==> config.mk <==
export PLATFORM = asap7
export DESIGN_NAME = sic_jr_dispatch
export DESIGN_NICKNAME = d
export VERILOG_FILES = /design/src/rtl/sic_jr_dispatch.sv
export SDC_FILE = /design/constraint.sdc
export NUM_CORES = 1
export LEC_CHECK = 0
export BUFFER_PORTS_ARGS = -buffer_cell BUFx2_ASAP7_75t_R
export CAP_MARGIN = 25
export CORE_MARGIN = 1.5
export CORE_UTILIZATION = 59
export CORNER = TC
export DETAILED_ROUTE_END_ITERATION = 6
export PLACE_DENSITY = 0.93
export SETUP_SLACK_MARGIN = 10.0
export SYNTH_ARGS = -nofsm -noshare
export SYNTH_HDL_FRONTEND = slang
export SYNTH_SLANG_ARGS = --single-unit
==> constraint.sdc <==
# times in ps, capacitances in fF
create_clock -name clk -period 940 [get_ports clk]
set_input_delay 47 -clock clk [delete_from_list [all_inputs] [get_ports clk]]
set_output_delay 47 -clock clk [all_outputs]
set_load 5 [all_outputs]
==> src/rtl/sic_jr_dispatch.sv <==
// Issue-to-JR-sub-SIC dispatcher: one holding register feeding NUM_UNITS units through a
// round-robin arbiter, delivering each packet as a registered one-hot valid pulse.
module sic_jr_dispatch #(
    parameter int unsigned NUM_UNITS = 4,
    parameter int unsigned PKT_W     = 96,
    parameter int unsigned CNT_W     = 32
) (
    input  logic                 clk,
    input  logic                 rst,
    input  logic                 up_valid,
    output logic                 up_ready,
    input  logic [PKT_W-1:0]     up_pkt,
    input  logic                 flush,
    input  logic [NUM_UNITS-1:0] unit_req,
    output logic [NUM_UNITS-1:0] unit_valid,
    output logic [PKT_W-1:0]     unit_pkt,
    output logic                 hold_valid_o,
    output logic [CNT_W-1:0]     dispatch_cnt
);

    localparam int unsigned PtrW = (NUM_UNITS > 1) ? $clog2(NUM_UNITS) : 1;

    logic                 hold_valid_q;
    logic [PKT_W-1:0]     hold_pkt_q;
    logic [NUM_UNITS-1:0] unit_valid_q;
    logic [PKT_W-1:0]     unit_pkt_q;
    logic [PtrW-1:0]      rr_ptr_q;
    logic [CNT_W-1:0]     cnt_q;

    logic [NUM_UNITS-1:0] eligible;
    logic [NUM_UNITS-1:0] grant_onehot;
    logic [PtrW-1:0]      grant;
    logic [PtrW-1:0]      rr_next;
    logic                 grant_found;
    logic                 dispatch_now;
    logic                 accept;

    // A unit whose pulse is currently high must not be granted again, even if it keeps req high.
    assign eligible = unit_req & ~unit_valid_q;

    always_comb begin
        logic [31:0] idx;
        grant       = '0;
        grant_found = 1'b0;
        idx         = '0;
        for (int unsigned k = 0; k < NUM_UNITS; k++) begin
            idx = 32'(rr_ptr_q) + k;
            if (idx >= NUM_UNITS) begin
                idx = idx - NUM_UNITS;
            end
            if (!grant_found && eligible[idx[PtrW-1:0]]) begin
                grant_found = 1'b1;
                grant       = idx[PtrW-1:0];
            end
        end
    end

    always_comb begin
        grant_onehot = '0;
        for (int unsigned i = 0; i < NUM_UNITS; i++) begin
            grant_onehot[i] = (grant == PtrW'(i));
        end
    end

    always_comb begin
        if (NUM_UNITS == 1 || grant == PtrW'(NUM_UNITS - 1)) begin
            rr_next = '0;
        end else begin
            rr_next = grant + PtrW'(1);
        end
    end

    assign dispatch_now = hold_valid_q && grant_found && !flush;
    assign up_ready     = !flush && (!hold_valid_q || dispatch_now);
    assign accept       = up_valid && up_ready;

    always_ff @(posedge clk) begin
        if (rst) begin
            hold_valid_q <= 1'b0;
            hold_pkt_q   <= '0;
            unit_valid_q <= '0;
            unit_pkt_q   <= '0;
            rr_ptr_q     <= '0;
            cnt_q        <= '0;
        end else begin
            unit_valid_q <= dispatch_now ? grant_onehot : '0;
            if (dispatch_now) begin
                unit_pkt_q <= hold_pkt_q;
                rr_ptr_q   <= rr_next;
                cnt_q      <= cnt_q + CNT_W'(1);
            end
            // Flush wins; otherwise a new accept overwrites the slot just freed by dispatch.
            if (flush) begin
                hold_valid_q <= 1'b0;
            end else if (accept) begin
                hold_valid_q <= 1'b1;
                hold_pkt_q   <= up_pkt;
            end else if (dispatch_now) begin
                hold_valid_q <= 1'b0;
            end
        end
    end

    assign unit_valid   = unit_valid_q;
    assign unit_pkt     = unit_pkt_q;
    assign hold_valid_o = hold_valid_q;
    assign dispatch_cnt = cnt_q;

endmodule
== After elaboration in Yosys (flattened, before gate mapping) ==
Index checks and enable logic that the tools add are counted.

* Bits in registers: 231
* Input port bits: 104
* Output and inout bits: 134
* Word-level logic and storage cells: 71

* Add/sub/neg operators: 9
* $lt $le $gt $ge: 8
* Equality and inequality tests: 3
* Muxes and demuxes: 23
* Bitwise operators: 4
* Reduce and logical (&&, ||, !) cells: 18

{| class="wikitable"
|+ Operator list
! kind !! number
|-
| adder 32 x 1 -> 32 bit (second input constant) || 1
|-
| 2-to-1 mux 2 bit || 9
|-
| less-than comparator 2 x 3 -> 1 bit (second input constant) || 4
|-
| 2-to-1 mux 1 bit || 10
|-
| greater-or-equal comparator 3 bit (second input constant) || 3
|-
| binary-select mux 1 bit (select 2 bit) || 4
|-
| subtractor 2 x 1 -> 2 bit (second input constant) || 4
|-
| logical AND 1 bit || 7
|-
| adder 2 x 2 -> 3 bit (second input constant) || 2
|-
| zero test 1 bit || 5
|-
| AND 4 bit || 1
|-
| == test 2 bit (second input constant) || 2
|-
| NOT 4 bit || 1
|-
| OR reduction 2 bit || 2
|-
| adder 2 x 1 -> 3 bit (second input constant) || 1
|-
| greater-or-equal comparator 2 x 3 -> 1 bit (second input constant) || 1
|-
| adder 2 x 1 -> 2 bit (second input constant) || 1
|-
| == test 2 x 1 -> 1 bit (second input constant) || 1
|-
| zero test 2 bit || 1
|-
| NOT 1 bit || 2
|-
| AND reduction 2 bit || 1
|-
| nonzero test 2 bit || 1
|-
| logical OR 1 bit || 1
|}

== Logic depth before layout (Yosys ltp) ==
Gate-level depths: netlist of the first run.

* Word-level depth: 20
* Gate-level depth with buffers: 7
* Mapped depth without buffers: 5

== Least setup slack after synthesis of the first run ==
No wires, ideal clock.

* Kind: reg2reg
* Start: register cnt_q[8] (netlist: dispatch_cnt[8])
* End: register cnt_q[31] (netlist: dispatch_cnt[31])
* Library setup time: 20.1 ps
* Arrival: 300.2 ps
* Data required time: 919.9 ps
* Setup slack: 619.6 ps
* Cell stages (with the launch flop): 8
* Buffers on the path: 2
* Period minus slack after synthesis: 320.4 ps
* Cell sequence: DFFHQNx1 > OR5x1 > OR5x1 > BUFx3 > OR3x1 > BUFx6f > OAI21x1 > AND3x2

* Longest elaborated chain between the ends: 1

{| class="wikitable"
|+ Ends and longest elaborated chain
! what !! line !! source
|-
| from (decl) || 28 || <nowiki>logic [CNT_W-1:0] cnt_q;</nowiki>
|-
| from (signal assigned) || 90 || <nowiki>cnt_q <= cnt_q + CNT_W'(1);</nowiki>
|-
| adder 32 x 1 -> 32 bit || 90 ||
|}

No other way between the ends.
A chain may end at the register's enable or synchronous reset.

== Worst setup path in the final report of the first run ==
* Start: register unit_valid_q[3] (netlist: unit_valid[3])
* End: register hold_pkt_q[56]

* Longest elaborated chain between the ends: 20
* Elaborated cells on any way between the ends: 26
* Those cells by class: mux (12); bitwise (2); reduce/logical (12)

{| class="wikitable"
|+ Ends and longest elaborated chain
! what !! line !! source
|-
| from (decl) || 25 || <nowiki>logic [NUM_UNITS-1:0] unit_valid_q;</nowiki>
|-
| from (signal assigned) || 86 || <nowiki>unit_valid_q <= dispatch_now ? grant_onehot : '0;</nowiki>
|-
| NOT 4 bit * || 39 || <nowiki>assign eligible = unit_req & ~unit_valid_q;</nowiki>
|-
| AND 4 bit * || 39 ||
|-
| binary-select mux 1 bit (select 2 bit) || 51 || <nowiki>if (!grant_found && eligible[idx[PtrW-1:0]]) begin</nowiki>
|-
| 2-to-1 mux 1 bit (not written as such) || 51 ||
|-
| 2-to-1 mux 1 bit || 51 ||
|-
| zero test 1 bit || 51 ||
|-
| logical AND 1 bit || 51 ||
|-
| 2-to-1 mux 1 bit || 51 ||
|-
| [... 3 more ...] || - ||
|-
| zero test 1 bit || 51 ||
|-
| logical AND 1 bit || 51 ||
|-
| 2-to-1 mux 1 bit * || 51 ||
|-
| logical AND 1 bit * (2 in series) || 73 || <nowiki>assign dispatch_now = hold_valid_q && grant_found && !flush;</nowiki>
|-
| logical OR 1 bit * || 74 || <nowiki>assign up_ready = !flush && (!hold_valid_q || dispatch_now);</nowiki>
|-
| logical AND 1 bit * || 74 ||
|-
| logical AND 1 bit * || 75 || <nowiki>assign accept = up_valid && up_ready;</nowiki>
|-
| AND reduction 2 bit (no source line) * || - ||
|-
| to (signal assigned) || 97 || <nowiki>hold_pkt_q <= up_pkt;</nowiki>
|-
| to (decl) || 24 || <nowiki>logic [PKT_W-1:0] hold_pkt_q;</nowiki>
|}

Every way passes the cells marked *; elsewhere a longest branch is shown, timed or not. The select of a mux whose other input is x is not followed.

==> results of run 1 <==
[cells in the final DEF (no fill, tap or decap), drive strengths merged, types with 3 or more instances in the layout]
| cell | Yosys | routed |
|---|---|---|
| BUF | 83 | 487 |
| INV | 236 | 236 |
| DFFHQN | 231 | 231 |
| OA211 | 201 | 201 |
| NAND2 | 102 | 102 |
| AO21 | 100 | 100 |
| AND2 | 16 | 16 |
| XNOR2 | 16 | 16 |
| OAI21 | 14 | 14 |
| OR3 | 13 | 13 |
| OR4 | 11 | 11 |
| AND3 | 10 | 10 |
| OR5 | 8 | 8 |
| OR2 | 6 | 6 |
| AND4 | 3 | 3 |
[report_power, final]
part           switching, mW  internal, mW  total, mW
combinational         0.0378        0.0418     0.0797
clock                  0.101         0.133      0.234
sequential           0.00671         0.307      0.313
total                  0.145         0.481      0.627
[per-stage QoR]
stage               setup slack, ps  power [mW]  hold WS [ps]
floorplan                       620       0.371          55.4
global placement                461       0.385          62.2
detailed placement              453       0.386          63.6
CTS                             451       0.623        0.0283
global route                    413       0.639          4.87
finish                          422       0.627          10.9
[area by class of cell]
class,count,area (µm²)
clock buffers,46,6.78
fillers,882,56.1
inverters,236,10.4
multi-input cells,518,54.5
flip-flops and latches,231,67.4
well taps,112,3.27
repair buffers,441,32.8
[sequential cells by signal (all words and copies together), names as in the netlist]
signal and flops:
hold_pkt_q 96, dispatch_cnt 32, unit_valid 4, hold_valid_o 1, unit_pkt 96, rr_ptr_q 2
[worst min-delay path, cell delays in order]
cell    delay, ps
BUFx2          14
BUFx2          18
BUFx2          17
INVx1           8
AND3x1         16
[layer usage]
layer,track usage [%],share of wire [%],vias up
M5,3.43,4.7,2
M3,24.5,50,947
M1,-,-,4294
M4,4.11,13,199
M6,0,0,0
M7,0,0,-
M2,25.0,33,5819
[how the worst max path moves through the flow]
stage / end / slack (ps)
global placement: hold_pkt_q[79] / 461
CTS: hold_pkt_q[68] / 451
floorplan: dispatch_cnt[31] / 620
detailed placement: hold_pkt_q[77] / 453
global route: hold_pkt_q[56] / 413
finish: hold_pkt_q[56] / 422
[kinds of logic (layout without fill, tap and decap cells)]
kind of cell / after synthesis / count (layout)
DFF: 231 / 231
buffers and inverters: 319 / 723
AOI/OAI and AO/OA: 329 / 329
and+or+nand+nor: 173 / 173
xor gates and xnor gates: 16 / 16
[what timing repair did]
| action | in CTS | in global routing |
|---|---|---|
| hold buffers | 191 | 6 |
| resized for setup | 0 | 0 |
| endpoints found under the hold margin | 103 | 6 |
| endpoints found under the setup margin | 0 | 0 |
==> impl_metrics.csv, run 1 <==
group,metric,value,unit
power_and_ir_drop,max-vdd-ir-drop,0.00179,V
yosys,synthAdderAreaFrac,0,%
floorplan,die_area,335,µm²
sta,post-route-period-util,55.1,%
sta,report.final.slew_viol_count,78,
drt,dr_wl_m3,1.71,mm
yosys,yosys_register_bits,231,
global_routing,grt_pass1_vias,10452,
floorplan,rows,56,
sta,setup-violations-final,0,
floorplan,die_height,18.3,µm
critical_path,critPathRequiredTime,1019,ps
yosys,syn_inst,1068,
critical_path,endpoint_kind,"flip-flop",
cts,clk_transition_reported_paths,16,ps
sta,grt_setup_unrepaired,"false",
sta,headroom_to_the_max_slew_limit,-13.6,%
drt,remaining_drc_errors,0,
status,violations_in_the_final_reports,"slew limit",
critical_path,cp.arrival,597,ps
drt,m4_length,450,µm
floorplan,starting_density_of_the_core,59.8,%
global_routing,grt_remaining_overflow,0,
yosys,ys.warnings.count,1,
drt,dr.pass1.iters,6,
final_layout,final_cell_area,175,µm²
yosys,synth-async-reset-ratio,0,%
status,run_status,"complete, but fails checks",
floorplan,design.core.area,231,µm²
hold_path,type_of_the_worst_min_delay_path,"in2reg",
hold_path,hold_path.startpoint,"flush",
yosys,synth-seq-area-share,48.7,%
power_and_ir_drop,powerDensity,3580,nW/µm²
drt,detail_route.wl_per_cell,2.17,µm
critical_path,reg2reg_to,"hold_pkt_q[56]",
yosys,netlist_top_cells_area,"DFFHQNx1, OA211x2, INVx1",
drt,vias_per_cell,7.11,
final_layout,design.final.nets,1559,
sta,final_hold_viol_count,0,
cts,clock_tree.htree_level_count,1,
cts,numCtsBuffers,27,
critical_path,worst_flop_to_flop_path_startpoint,"unit_valid[3]",
yosys,synth_compound_gate_area_share,26.1,%
cts,cts_root_buffer,"BUFx4",
final_layout,finished_layout_cells,1584,
yosys,synth_cell_type_count,29,
final_layout,final_core_utilization,75.7,%
yosys,synth-main-ff-cell,"DFFHQNx1",
sta,clock.fmax,1.93,GHz
place,place.detailed.hpwl,1.99,mm
yosys,yosys.area.top_type,"DFFHQNx1",
global_routing,grt_max_degree,192,
sta,worst_pin_slew,363,ps
final_layout,antenna_cells_inserted,0,
sta,fin_crit,518,ps
critical_path,crit_path_from,"unit_valid[3]",
hold_path,min_path_cells,5,
critical_path,timing.critical_path.fanout_max,71,
place,globalplace.congestion,0.548,
critical_path,ff2ff_path_depth,5,
yosys,synth.net_count,1172,
drt,vias,11261,
place,port_buffers,237,
final_layout,fraction_of_final_layout_cells_sized_beyond_drive_strength_1,50.1,%
place,postPlaceCellArea,153,µm²
global_routing,grtUsageTotal,11.7,%
yosys,syn-mean-instance-area,0.129,µm²
yosys,synthTopCellsByCount,"INVx1, DFFHQNx1, OA211x2",
flow_run,timing.max_cap.violations,0,
drt,drt-initial-drc-count,336,
hold_path,worst_hold_path.endpoint,"hold_valid_o",
critical_path,cp_top_family,"compound AO/OA/AOI/OAI gates",
drt,ant_nets,0,
critical_path,timing.critical_path.from_type,"flip-flop",
final_layout,syn2layout_area_growth,26.6,%
critical_path,crit_chain,"AO22x1 -> OA31x2 -> NAND2x1 -> BUFx3 -> OA211x2",
yosys,largest_family_of_logic_cells_by_synthesized_area,"compound AO/OA/AOI/OAI gates",
floorplan,die_w,18.3,µm
yosys,area_share_of_and_or_nand_nor_cells_after_synthesis,11.4,%
power_and_ir_drop,power_leakage,168,nW
critical_path,worst-path-stages,5,
critical_path,max_stage_delay,121,ps
global_routing,grt_first_pass_wirelength,5.33,mm
critical_path,worst_path_max_delay_cell,"NAND2x1",
place,post-place-cells,1340,
critical_path,setup.reg_to_reg.worst_slack,422,ps
drt,route.layer.m2.wl,1.12,mm
cts,tritoncts_clock_tree,"built",
floorplan,top_level_ports,238,
yosys,synth.top_cell.area_share,48.7,%
critical_path,worst_setup_path_class,"reg2reg",
cts,cts.sink_count,231,
sta,final_setup_tns,0,ps
yosys,synth_xor_area_share,1.86,%
yosys,netlist_area,138,µm²
critical_path,critPathBufInv,1,
sta,clock-skew-final,7.90,ps
yosys,synth.most_common_cell,"INVx1",
cts,clk_path_buf_depth,3,
cts,worstSkewPairLatency,97,ps
drt,totalWireLength,3.45,mm
cts,cts.repair_timing.setup_buffer_count,0,
Power figures use the tool's default switching activity.
==> inputs of run 2 (changes only) <==
--- a/config.mk
+++ b/config.mk
@@ -8,10 +8,10 @@
 export BUFFER_PORTS_ARGS = -buffer_cell BUFx2_ASAP7_75t_R
 export CAP_MARGIN = 25
 export CORE_MARGIN = 1.5
-export CORE_UTILIZATION = 59
+export CORE_UTILIZATION = 50
 export CORNER = TC
 export DETAILED_ROUTE_END_ITERATION = 6
-export PLACE_DENSITY = 0.93
+export PLACE_DENSITY = 0.85
 export SETUP_SLACK_MARGIN = 10.0
 export SYNTH_ARGS = -nofsm -noshare
 export SYNTH_HDL_FRONTEND = slang
==> constraint.sdc (replaced) <==
# times in ps, capacitances in fF
create_clock -name clk -period 470 [get_ports clk]
set_input_delay 23.5 -clock clk [delete_from_list [all_inputs] [get_ports clk]]
set_output_delay 23.5 -clock clk [all_outputs]
set_load 5 [all_outputs]
==> run 2 against run 1 <==
Effect of this change: the flow now finishes without violations; cell count rose by 8.0%; combinational power rose by 120%; utilization fell by 8.5 points; non-clock buffer count rose by 112; largest cell class unchanged; register-to-register slack got worse by 310 ps; worst setup slack got worse by 390 ps; die area rose by 15%.
==> impl_metrics.csv, run 2 (synthesis results as in run 1) <==
group,metric,value,unit
cts,cts_resized,0,
sta,final_hold_viol_count,0,
sta,timing.hold.ws,5.09,ps
floorplan,rows,61,
global_routing,grtUsageTotal,10.3,%
final_layout,final_common_cell,"BUFx2",
sta,headroom_to_the_max_slew_limit,18.4,%
global_routing,grt_remaining_overflow,0,
drt,totalWireLength,3.50,mm
final_layout,ff_latch_area,67.4,µm²
cts,tritoncts_clock_tree,"built",
drt,drt-initial-drc-count,385,
floorplan,die_area,385,µm²
floorplan,top_level_ports,238,
floorplan,die_height,19.6,µm
cts,cts_root_buffer,"BUFx4",
place,port_buffers,237,
sta,setup-violations-final,0,
cts,cts.sink_count,231,
drt,vias_per_cell,6.84,
cts,ctsHoldBuffers,282,
cts,numCtsBuffers,28,
final_layout,commonest_cells_after_routing_fill_and_taps_aside,"BUFx2, INVx1, DFFHQNx1",
drt,remaining_drc_errors,0,
final_layout,num-fill-cells,1131,
floorplan,design.core.area,273,µm²
global_routing,grt_max_degree,136,
cts,cts.repair_timing.setup_buffer_count,0,
cts,worstSkewPairLatency,101,ps
cts,clk_path_buf_depth,3,
critical_path,worst_setup_path_class,"reg2out",
floorplan,die_w,19.6,µm
final_layout,multi_input_logic_area,54.5,µm²
hold_path,type_of_the_worst_min_delay_path,"in2reg",
power_and_ir_drop,powerDensity,6980,nW/µm²
place,place.detailed.hpwl,1.98,mm
drt,detail_route.wl_per_cell,2.05,µm
sta,report.final.slew_viol_count,0,
status,run_status,"finished, final reports clean",
power_and_ir_drop,max-vdd-ir-drop,0.00484,V
cts,clock_tree.htree_level_count,1,
critical_path,critPathRequiredTime,447,ps
sta,final_setup_tns,0,ps
final_layout,fraction_of_final_layout_cells_sized_beyond_drive_strength_1,53.7,%
critical_path,timing.critical_path.fanout_max,97,
critical_path,cp.arrival,413,ps
place,globalplace.congestion,0.530,
critical_path,timing.critical_path.from_type,"flip-flop",
final_layout,antenna_cells_inserted,0,
drt,m4_length,385,µm
drt,dr.pass1.iters,4,
drt,route.layer.m2.wl,1.12,mm
final_layout,design.final.nets,1672,
sta,grt_setup_unrepaired,"false",
cts,clk_transition_reported_paths,17,ps
floorplan,starting_density_of_the_core,50.6,%
sta,fin_crit,436,ps
power_and_ir_drop,power_leakage,178,nW
drt,ant_nets,0,
global_routing,grt_pass1_vias,10990,
drt,vias,11702,
sta,clock.fmax,2.29,GHz
critical_path,endpoint_kind,"output port",
final_layout,syn2layout_area_growth,32.7,%
flow_run,timing.max_cap.violations,0,
sta,clock-skew-final,8.62,ps
sta,post-route-period-util,92.8,%
sta,worst_pin_slew,261,ps
global_routing,grt_first_pass_wirelength,5.34,mm
drt,dr_wl_m3,1.80,mm
==> run 2: final timing paths <==
kind,from,to,slack (ps),cells after the start
setup / recovery,unit_valid[3],up_ready,34,4
hold / removal,up_pkt[50],hold_pkt_q[50],5,5
setup reg to reg,unit_valid[3],hold_pkt_q[21],107,6
hold reg to reg,hold_pkt_q[14],unit_pkt[14],67,2
==> run 2: per-stage QoR <==
stage	cells	instance area (µm²)	setup WS [ps]	power, mW	utilization (%)
global route	1710	183	28.9	1.31	67.2
floorplan	1068	138	150	0.743	-
CTS	1686	182	81.2	1.27	66.6
global placement	1354	154	118	0.770	56.4
detailed placement	1354	154	113	0.772	56.4
finish	1710	183	33.9	1.28	67.2
==> run 2: layout make-up <==
cell class	count	area share, %
Tap cell	122	1.94
Clock inverter	1	0.0636
Inverter	236	5.65
Timing Repair Buffer	553	22.2
Clock buffer	49	3.77
Sequential cell	231	36.7
Multi-Input combinational cell	518	29.7
==> run 2: report_power, final <==
part           internal [mW]  switching [mW]  total, mW  leakage [nW]
registers              0.614          0.0130      0.627          51.3
logic                 0.0969          0.0805      0.178           118
clock network          0.271           0.206      0.477          9.17
==> run 2: worst max-delay path, stage by stage, from the launching register on <==
cell,delay (ps)
DFFHQNx1,67
AO22x1,40
OA31x2,29
BUFx6f,32
BUFx2,69
==> run 2: metal layers <==
layer | track usage (%) | part of all wire, % | vias to the layer above
M5 | 3.37 | 5.6 | 0
M7 | 0 | 0 | -
M6 | 0 | 0 | 0
M1 | - | - | 4523
M3 | 22.5 | 51 | 843
M2 | 20.9 | 32 | 6131
M4 | 3.14 | 11 | 205
==> inputs of run 3 (changes only) <==
--- a/config.mk
+++ b/config.mk
@@ -5,6 +5,7 @@
 export SDC_FILE = /design/constraint.sdc
 export NUM_CORES = 1
 export LEC_CHECK = 0
+export ABC_AREA = 1
 export BUFFER_PORTS_ARGS = -buffer_cell BUFx2_ASAP7_75t_R
 export CAP_MARGIN = 25
 export CORE_MARGIN = 1.5
==> run 3 against run 2 <==
Effect of this change: combinational power grew 7%; worst setup slack improved by 27 ps; routed wire length is 14% higher; largest power group unchanged.
==> impl_metrics.csv, run 3 <==
group,metric,value,unit
status,run_status,"finished, final reports clean",
yosys,synth.top_cell.area_share,45.4,%
drt,ant_nets,0,
global_routing,use_m4,3.77,%
yosys,synth_compound_gate_area_share,33.4,%
drt,vias,12432,
power_and_ir_drop,max-vdd-ir-drop,0.00363,V
final_layout,commonest_cells_after_routing_fill_and_taps_aside,"BUFx2, AOI21x1, DFFHQNx1",
yosys,synth_xor_area_share,0.972,%
cts,clock_tree.htree_level_count,1,
cts,numCtsBuffers,27,
place,port_buffers,237,
global_routing,grt_pass1_vias,11607,
hold_path,hold_path.startpoint,"up_pkt[38]",
yosys,synth-seq-area-share,45.4,%
flow_run,timing.max_cap.violations,0,
final_layout,finished_layout_cells,1833,
sta,post-route-period-util,87.1,%
global_routing,grtUsagem2,21.0,%
global_routing,grt_first_pass_wirelength,5.74,mm
power_and_ir_drop,p_int,0.966,mW
sta,grt_setup_unrepaired,"false",
critical_path,crit_path_from,"rr_ptr_q[0]",
hold_path,type_of_the_worst_min_delay_path,"in2reg",
yosys,synth-async-reset-ratio,0,%
sta,headroom_to_the_max_slew_limit,34.9,%
floorplan,design.core.area,292,µm²
floorplan,die_height,20.2,µm
sta,fin_crit,409,ps
global_routing,grt_max_degree,76,
drt,drt-initial-drc-count,226,
yosys,synthAdderAreaFrac,0,%
floorplan,starting_density_of_the_core,50.8,%
place,worst_slack_at_placement,88.0,ps
final_layout,num-fill-cells,1138,
power_and_ir_drop,pwr-share-clk,35.8,%
cts,clk_transition_reported_paths,17,ps
cts,tritoncts_clock_tree,"built",
yosys,area_share_of_and_or_nand_nor_cells_after_synthesis,10.5,%
sta,fin_ws,60.6,ps
yosys,synth.net_count,1200,
cts,cts_root_buffer,"BUFx4",
final_layout,syn2layout_area_growth,33.8,%
yosys,synth.most_common_cell,"AOI21x1",
final_layout,ff_latch_area,67.4,µm²
global_routing,grtUsageTotal,10.5,%
yosys,synth_cell_type_count,28,
drt,dr.pass1.iters,4,
sta,worst_pin_slew,208,ps
power_and_ir_drop,sw_frac_of_total,24.9,%
floorplan,rows,63,
sta,clock-skew-final,8.37,ps
critical_path,critPathRequiredTime,556,ps
yosys,syn-mean-instance-area,0.135,µm²
place,post-place-cells,1403,
critical_path,worst_path_max_delay_cell,"DFFHQNx1",
final_layout,final_common_cell,"BUFx2",
power_and_ir_drop,flop_pwr_share,49.4,%
drt,totalWireLength,3.98,mm
floorplan,die_area,409,µm²
final_layout,antenna_cells_inserted,0,
cts,cts.sink_count,231,
cts,cts_resized,0,
critical_path,crit_chain,"BUFx3 -> AOI21x1 -> OAI22x1 -> NOR2x2 -> AOI21x1 -> NAND2x2 -> BUFx6f -> AOI21x1 -> OA21x2 -> BUFx2",
cts,clk_path_buf_depth,3,
floorplan,top_level_ports,238,
place,place.detailed.hpwl,2.23,mm
critical_path,worst_flop_to_flop_path_startpoint,"rr_ptr_q[0]",
drt,vias_per_cell,6.78,
yosys,syn_inst,1096,
final_layout,design.final.nets,1794,
critical_path,timing.critical_path.fanout_max,36,
yosys,synthTopCellsByCount,"AOI21x1, DFFHQNx1, INVx1",
critical_path,cp.arrival,495,ps
yosys,yosys.area.top_type,"DFFHQNx1",
cts,worstSkewPairLatency,98,ps
sta,report.final.slew_viol_count,0,
global_routing,gr-usage-m3,22.8,%
drt,detail_route.wl_per_cell,2.17,µm
yosys,netlist_area,148,µm²
critical_path,worst_setup_path_class,"reg2reg",
place,globalplace.congestion,0.550,
power_and_ir_drop,power_leakage,185,nW
sta,clock.fmax,2.44,GHz
sta,final_hold_viol_count,0,
critical_path,critical_path.most_common_cell,"AOI21x1",
critical_path,max_stage_delay,55,ps
critical_path,timing.critical_path.from_type,"flip-flop",
power_and_ir_drop,powerDensity,6480,nW/µm²
yosys,ys.warnings.count,1,
sta,setup-violations-final,0,
drt,remaining_drc_errors,0,
yosys,synth-main-ff-cell,"DFFHQNx1",
global_routing,grt_remaining_overflow,0,
final_layout,final_core_utilization,68.0,%
yosys,yosys_register_bits,231,
power_and_ir_drop,net-switching-power,0.321,mW
power_and_ir_drop,comb_power_share,14.8,%
yosys,netlist_top_cells_area,"DFFHQNx1, AOI21x1, OA21x2",
final_layout,multi_input_logic_area,66.7,µm²
critical_path,endpoint_kind,"flip-flop",
final_layout,fraction_of_final_layout_cells_sized_beyond_drive_strength_1,47.5,%
yosys,largest_family_of_logic_cells_by_synthesized_area,"compound AO/OA/AOI/OAI gates",
sta,final_setup_tns,0,ps
global_routing,gr-max-usage-layer,"M3",
floorplan,die_w,20.2,µm
==> run 3: worst paths after layout <==
path / end / slack (ps) / cells past startpoint
worst max-delay path: hold_pkt_q[74] / 61 / 10
worst min register to register: unit_pkt[95] / 52 / 1
worst max register to register: hold_pkt_q[74] / 61 / 10
worst min-delay path: hold_pkt_q[38] / 4 / 5
==> run 3: layout make-up <==
cell class / instances / share of cell area [%]
clock buffers: 46 / 3.32
multi-input cells: 637 / 33.6
flip-flops and latches: 231 / 33.9
well taps: 126 / 1.85
repair buffers: 638 / 23.9
inverters: 155 / 3.41
==> run 3: through the flow <==
| step | area, µm² | hold WS [ps] | total power, mW |
|---|---|---|---|
| 2_1_floorplan | 148 | 34.3 | 0.756 |
| 4_1_cts | 192 | -5.96 | 1.26 |
| 5_1_grt | 199 | -1.00 | 1.31 |
| 3_3_place_gp | 164 | 50.8 | 0.779 |
| 6_report | 199 | 4.34 | 1.29 |
| 3_5_place_dp | 164 | 51.0 | 0.781 |
==> run 3: logic make-up after synthesis <==
logic type	count (synthesis)
simple gates	164
compound gates	464
buf+inv	228
xor+xnor	9
flops	231
==> run 3: routing by layer <==
layer	wire length, µm	part of all wire [%]	vias up
M1	-	-	4782
M2	1260	32	6573
M3	2050	51	852
M4	448	11	221
M5	222	5.6	4
M6	0	0	0
M7	0	0	-
==> run 3: power groups by stage <==
stage          sequential, mW  combinational, mW  clock [mW]
3_3_place_gp            0.652              0.127           0
5_1_grt                 0.636              0.197       0.480
4_1_cts                 0.635              0.171       0.459
6_report                0.635              0.191       0.461
3_5_place_dp            0.653              0.128           0
2_1_floorplan           0.651              0.105           0
==> run 3: timing repair <==
action | in CTS | in global routing
setup buffers | 0 | 0
hold endpoints to repair | 128 | 97
hold buffers | 292 | 92
==> run 3: worst max-delay path: cells and delay by family (launching register included) <==
kind | cells | cell delay, ps
compound gates | 5 | 145
simple gates | 2 | 66
buf+inv | 3 | 105
flops | 1 | 55
